**config.mk**
```make
export PLATFORM = asap7
export DESIGN_NAME = fill_drain
export DESIGN_NICKNAME = d
export VERILOG_FILES = /design/src/rtl/fill_drain.sv
export SDC_FILE = /design/constraint.sdc
export NUM_CORES = 2
export LEC_CHECK = 0
export BUFFER_PORTS_ARGS = -buffer_cell BUFx2_ASAP7_75t_R
export CAP_MARGIN = 20
export CELL_PAD_IN_SITES_DETAIL_PLACEMENT = 0
export CELL_PAD_IN_SITES_GLOBAL_PLACEMENT = 2
export CORE_AREA = 2.5 2.5 41 41.2
export CORNER = BC
export DETAILED_ROUTE_END_ITERATION = 7
export DIE_AREA = 0 0 43.5 43.7
export HOLD_SLACK_MARGIN = 6.0
export PLACE_DENSITY = 0.85
export SYNTH_ARGS = -nofsm -noshare
export SYNTH_HDL_FRONTEND = slang
export SYNTH_SLANG_ARGS = --single-unit
```
**constraint.sdc**
```tcl
# times in ps, capacitances in fF
create_clock -name clk -period 1280 [get_ports clk]
set_input_delay 256 -clock clk [delete_from_list [all_inputs] [get_ports clk]]
set_output_delay 256 -clock clk [all_outputs]
set_load 2 [all_outputs]
```
**src/rtl/fill_drain.sv**
```systemverilog
// fill_drain: read side of the fill FIFO. Pops one {addr, line} entry, issues a
// single address phase, streams the line as DATA_W/BEAT_W beats (beat 0 = LSBs),
// then waits for one write response. Only one line is ever in flight.
// Optional feature macro: FILL_DRAIN_CNT_EN adds fill_cnt_o, a saturating count
// of completed line writes.
module fill_drain #(
    parameter int ADDR_W = 64,
    parameter int DATA_W = 512,
    parameter int BEAT_W = 128
) (
    input  logic                     clk,
    input  logic                     rst,
    input  logic                     fill_fifo_empty_i,
    output logic                     fill_fifo_rden_o,
    input  logic [ADDR_W+DATA_W-1:0] fill_fifo_rdata_i,
    output logic                     dram_awvalid_o,
    input  logic                     dram_awready_i,
    output logic [ADDR_W-1:0]        dram_awaddr_o,
    output logic                     dram_wvalid_o,
    input  logic                     dram_wready_i,
    output logic [BEAT_W-1:0]        dram_wdata_o,
    output logic                     dram_wlast_o,
    input  logic                     dram_bvalid_i,
    output logic                     dram_bready_o,
`ifdef FILL_DRAIN_CNT_EN
    output logic [31:0]              fill_cnt_o,
`endif
    output logic                     busy_o
);

    localparam int NBEATS = DATA_W / BEAT_W;
    localparam int CNT_W  = (NBEATS > 1) ? $clog2(NBEATS) : 1;
    localparam logic [CNT_W-1:0] LAST_BEAT = CNT_W'(NBEATS - 1);

    typedef enum logic [2:0] {
        S_IDLE,
        S_LOAD,
        S_AW,
        S_W,
        S_B
    } state_t;

    state_t                       state;
    state_t                       state_next;
    logic [CNT_W-1:0]             beat;
    logic [ADDR_W-1:0]            addr_q;
    logic [NBEATS-1:0][BEAT_W-1:0] data_q;

    // State register; reset abandons any line in flight.
    always_ff @(posedge clk or posedge rst) begin
        if (rst) begin
            state <= S_IDLE;
        end else begin
            state <= state_next;
        end
    end

    // Next-state and handshake strobes; rden is gated by rst so every output is low in reset.
    always_comb begin
        state_next       = state;
        fill_fifo_rden_o = 1'b0;
        dram_awvalid_o   = 1'b0;
        dram_wvalid_o    = 1'b0;
        dram_wlast_o     = 1'b0;
        dram_bready_o    = 1'b0;
        case (state)
            S_IDLE: begin
                if (!fill_fifo_empty_i && !rst) begin
                    fill_fifo_rden_o = 1'b1;
                    state_next       = S_LOAD;
                end
            end
            S_LOAD: begin
                state_next = S_AW;
            end
            S_AW: begin
                dram_awvalid_o = 1'b1;
                if (dram_awready_i) begin
                    state_next = S_W;
                end
            end
            S_W: begin
                dram_wvalid_o = 1'b1;
                dram_wlast_o  = (beat == LAST_BEAT);
                if (dram_wready_i && (beat == LAST_BEAT)) begin
                    state_next = S_B;
                end
            end
            S_B: begin
                dram_bready_o = 1'b1;
                if (dram_bvalid_i) begin
                    state_next = S_IDLE;
                end
            end
            default: begin
                state_next = S_IDLE;
            end
        endcase
    end

    // Capture the popped entry in the cycle after rden, when the FIFO data is valid.
    always_ff @(posedge clk or posedge rst) begin
        if (rst) begin
            addr_q <= '0;
            data_q <= '0;
        end else if (state == S_LOAD) begin
            addr_q <= fill_fifo_rdata_i[ADDR_W+DATA_W-1:DATA_W];
            data_q <= fill_fifo_rdata_i[DATA_W-1:0];
        end
    end

    // Beat index advances only on an accepted beat and wraps after the last one.
    always_ff @(posedge clk or posedge rst) begin
        if (rst) begin
            beat <= '0;
        end else if ((state == S_W) && dram_wready_i) begin
            beat <= (beat == LAST_BEAT) ? '0 : beat + 1'b1;
        end
    end

`ifdef FILL_DRAIN_CNT_EN
    // Completed-line counter, sticking at all-ones rather than wrapping.
    always_ff @(posedge clk or posedge rst) begin
        if (rst) begin
            fill_cnt_o <= '0;
        end else if (dram_bready_o && dram_bvalid_i && (fill_cnt_o != 32'hFFFF_FFFF)) begin
            fill_cnt_o <= fill_cnt_o + 32'd1;
        end
    end
`endif

    assign dram_awaddr_o = addr_q;
    assign dram_wdata_o  = data_q[beat];
    assign busy_o        = (state != S_IDLE);

endmodule

```
---- Yosys cells after proc, flatten, opt, wreduce, memory -nomap -nowiden ----
Index checks and enable logic that the tools add are counted.
storage, ports and cells
  bits in registers ....................... 581
  bits of input ports ..................... 582
  logic and storage cells ................. 40
operators by class
  add/subtract/negate cells ............... 1
  $lt $le $gt $ge ......................... 1
  equality and inequality tests ........... 9
  mux-type cells .......................... 14
  reductions and logical operators ........ 8
operators with widths
  kind                 count
  $bmux 128 s2         1
  $mux 128             1
  $pmux 3 s5           1
  $mux 3               4
  $ne 2x2->1 const B   4
  $eq 3x2->1 const B   2
  $mux 1               6
  $reduce_and 4->1     1
  $eq 3x1->1 const B   1
  $eq 3x3->1 const B   1
  $logic_and 1x1->1    3
  $logic_not 3->1      1
  $lt 2x3->1 const B   1
  $reduce_bool 3->1    1
  $add 2x1->2 const B  1
  $eq 2x2->1 const B   1
  $logic_not 1->1      2
  $mux 2               1

---- Longest topological paths before layout ----
  depth in word-level cells ............... 4
  gate-level depth with buffers ........... 7
  mapped depth without buffers ............ 3

---- Worst setup path before layout ----
OpenSTA, ideal clock, no wires.
  kind .................................... input to output
  from .................................... input port fill_fifo_empty_i
  to ...................................... output port fill_fifo_rden_o
  arrival time ............................ 279.8 ps
  data required time ...................... 1024.0 ps
  setup slack ............................. 744.2 ps
  stages .................................. 2
  buffers on the path ..................... 0
  cells stage by stage .................... NOR2x1 -> AND2x2
between the ends
  word-level cells in the longest chain between the ends .. 4
ends and longest elaborated chain
  what               RTL line  RTL
  from (decl)        13        input logic fill_fifo_empty_i,
  $logic_not 1->1    68        if (!fill_fifo_empty_i && !rst) begin
  $logic_and 1x1->1  68
  $mux 1             68
  $mux 1             66        case (state)
  to (decl)          14        output logic fill_fifo_rden_o,
No other way between the ends.

---- Worst setup path in the final report ----
  from .................................... register beat[1]
  to ...................................... output port dram_wdata_o[74]
between the ends
  word-level cells in the longest chain between the ends .. 2
ends and longest elaborated chain
  what                            RTL line  RTL
  from (decl)                     45        logic [CNT_W-1:0] beat;
  from (signal assigned)          117       beat <= (beat == LAST_BEAT) ? '0 : beat + 1'b1;
  $bmux 128 s2                    133       assign dram_wdata_o = data_q[beat];
  $mux 128 (not written as such)  133
  to (decl)                       21        output logic [BEAT_W-1:0] dram_wdata_o,
No other way between the ends. The select of a mux whose other input is x is not followed.

==> qor.yml <==
critical_path:
  cp-end-kind: "output pin"
  path_max_fanout: 55
  start_kind: "register"
  cp.arrival_ps: 566
  criticalPathCategory: "reg2out"
  r2r-end: "data_q[65]"
  rr_worst_depth: 6
  r2r-start: "state[1]"
  crit_required_ps: 1024
  regToRegSetupSlack_ps: 727
finish:
  fin_nets: 5328
  drive_above_1_share: 0.216
  fin_area_um2: 563
  fin_util: 0.382
  syn2layout_area_growth_pct: 16.1
  diodes: 0
cts:
  cts.repair.resized: 0
  cts_tree: "built"
  clk_path_buf_depth: 3
  cts_setup_buffers: 0
  insertion_delay_ps: 75
  clk_pin_slew_ps: 14
  ctsHoldBuffers: 0
  cts_buffers: 34
  cts_root_buffer: "BUFx8"
  cts_sinks: 581
  htreeDepth: 2
die:
  ioPinCount: 780
  core_area_mm2: 0.00147
  dieArea_mm2: 0.00190
  fp.dieW_um: 43.5
  fp.dieH_um: 43.7
  start_util: 0.329
  fp-row-count: 142
logic_synthesis:
  synth_cell_types: 23
  ys_seq_area_frac: 0.454
  ys_warn_count: 1
  synth_compound_area_frac: 0.217
  synthAdderAreaFrac: 0
  synthXorXnorAreaFrac: 0.000662
  synth_ff_type: "DFFASRHQNx1"
  postSynth.asyncResetShare: 1.00
  synthCells: 3646
  ys_top_cells_by_area: "DFFASRHQNx1 (45%), AOI21x1 (14%), AND4x1 (12%)"
  synth_comb_area_leader: "compound AO/OA/AOI/OAI gates"
  post-synth-top-count-cell: "INVx1"
  netlist_top_cells_count: "INVx1 (901), DFFASRHQNx1 (581), AND4x1 (577), AOI21x1 (577), BUFx2 (260)"
  avgSynthCellArea_um2: 0.133
  synth_seq_cells: 581
  syn_area_um2: 485
  synth_top_cell_by_area: "DFFASRHQNx1"
  yosysTopAreaCellShare: 0.454
  synth-simple-area-share: 0.171
sta:
  finalCriticalPeriod_ps: 822
  maxSlewHeadroom: 0.0533
  worstMarginPinSlew_ps: 303
  slew_violations: 0
  hold_violations: 0
  setup_viol: 0
  min_period_over_period: 0.642
  fin_setup_tns_ps: 0
  fmax_mhz: 1220
  finClkSkew_ps: 8.98
  rsz0062_at_grt: "false"
flow_run:
  drv_cap: 0
drt:
  detail-route-antenna-nets: 0
  drt_wl_total_um: 15700
  vias: 37500
  firstDrtPassIters: 4
  first_iter_violations: 820
  wl_m3_um: 6380
  wl_m2_um: 5690
  wl_per_cell_um: 3.07
  routed-wl-m4_um: 2840
  drc: 0
  via_per_inst: 7.32
placement:
  dp_hpwl_um: 11300
  postPlaceCellArea_um2: 546
  io_buffer_count: 779
  globalplace.congestion: 0.571
outcome:
  status: "finished clean"
power:
  clkPwrFrac: 0.139
  combPwrFrac: 0.496
  p_sw_frac: 0.412
  p_int_w: 0.00233
  p_leak_nw: 267
  p_sw_w: 0.00164
  sequentialPowerShare: 0.364
  ir_worst_vdd_v: 0.00190
  cellPowerDensity_mw_per_mm2: 7050
global_routing:
  grt_pass1_wl_um: 22400
  grt-ovfl-total: 0
  grtUsagem3: 0.160
  grt_start_max_net_pins: 141
  grt_use_m4: 0.0724
  grt_usage: 0.0953
  gr-usage-m2: 0.214
  grt-busiest-layer: "M2"
  first_global_vias: 33000
hold_path:
  min_from: "data_q[102]"
  hold_class: "reg2reg"
  min_path_cells: 1
  holdPathEnd: "data_q[102]"
[layout by cell type (no fill, tap or decap), drive strengths merged]
cell type  count
NAND2        130
INV          910
AND3           5
BUF          882
OR2            1
AO21         256
OAI21          1
DFFASRHQN    581
AND4         577
OA31           1
OR3            2
NOR2         131
TIEHI        581
XNOR2          2
OR5            2
AND2           1
AOI21        577
OA211        129
CKINVDC        1
[how the worst max path moves through the flow]
stage / startpoint / end / cells after the start / slack [ps]
2_1_floorplan: rst / beat[0] / 1 / 466
3_3_place_gp: beat[1] / dram_wdata_o[72] / 6 / 555
3_5_place_dp: beat[1] / dram_wdata_o[74] / 6 / 562
4_1_cts: beat[1] / dram_wdata_o[74] / 6 / 476
5_1_grt: beat[1] / dram_wdata_o[74] / 7 / 438
6_report: beat[1] / dram_wdata_o[74] / 7 / 458
[worst max-delay path: stages (launching register included)]
cell and delay [ps]:
DFFASRHQNx1 39, BUFx3 32, INVx2 99, BUFx3 47
BUFx16f 32, OA211x2 62, AO21x1 18, BUFx2 17
[routing by layer]
layer / vias to the layer above / part of all wire
M1: 13600 / -
M2: 21000 / 0.36
M3: 2568 / 0.41
M4: 392 / 0.18
M5: 2 / 0.053
M6: 0 / 0
M7: - / 0
[sequential cells by signal, indices dropped and copies added, names as in the netlist]
register	count
beat	2
data_q	512
state	3
dram_awaddr_o	64
[cells by family (layout without fill, tap and decap cells)]
| kind of cell | after synthesis | count (layout) |
|---|---|---|
| buffers and inverters | 1249 | 1793 |
| AOI/OAI and AO/OA | 964 | 964 |
| and+or+nand+nor | 849 | 849 |
| DFF | 581 | 581 |
| xor gates and xnor gates | 2 | 2 |
| other | 1 | 581 |
[metrics by stage]
step | hold WS [ps] | setup slack (ps) | instances | power, W
2_1_floorplan | 38.1 | 466 | 4226 | 0.00306
3_3_place_gp | 39.0 | 555 | 5057 | 0.00341
3_5_place_dp | 39.3 | 562 | 5057 | 0.00342
4_1_cts | 39.5 | 476 | 5117 | 0.00396
5_1_grt | 39.8 | 438 | 5126 | 0.00411
6_report | 39.2 | 458 | 5126 | 0.00397
[final cells by class]
| cell class | count | area (um^2) |
|---|---|---|
| tie | 581 | 25.4 |
| timing repair buffer | 829 | 64.6 |
| multi-input combinational | 1815 | 188 |
| fill | 7622 | 911 |
| clock buffer | 53 | 13.6 |
| clock inverter | 7 | 0.787 |
| sequential | 581 | 220 |
| tap | 356 | 10.4 |
| inverter | 904 | 39.7 |
[power groups by stage]
stage	sequential, W	clock [W]	combinational (W)
after floorplan	0.00145	0	0.00162
after global placement	0.00146	0	0.00195
after detailed placement	0.00146	0	0.00195
after CTS	0.00145	0.000561	0.00196
after global routing	0.00147	0.000580	0.00207
final	0.00145	0.000552	0.00197
No activity file was read; power rests on OpenSTA's default activity.
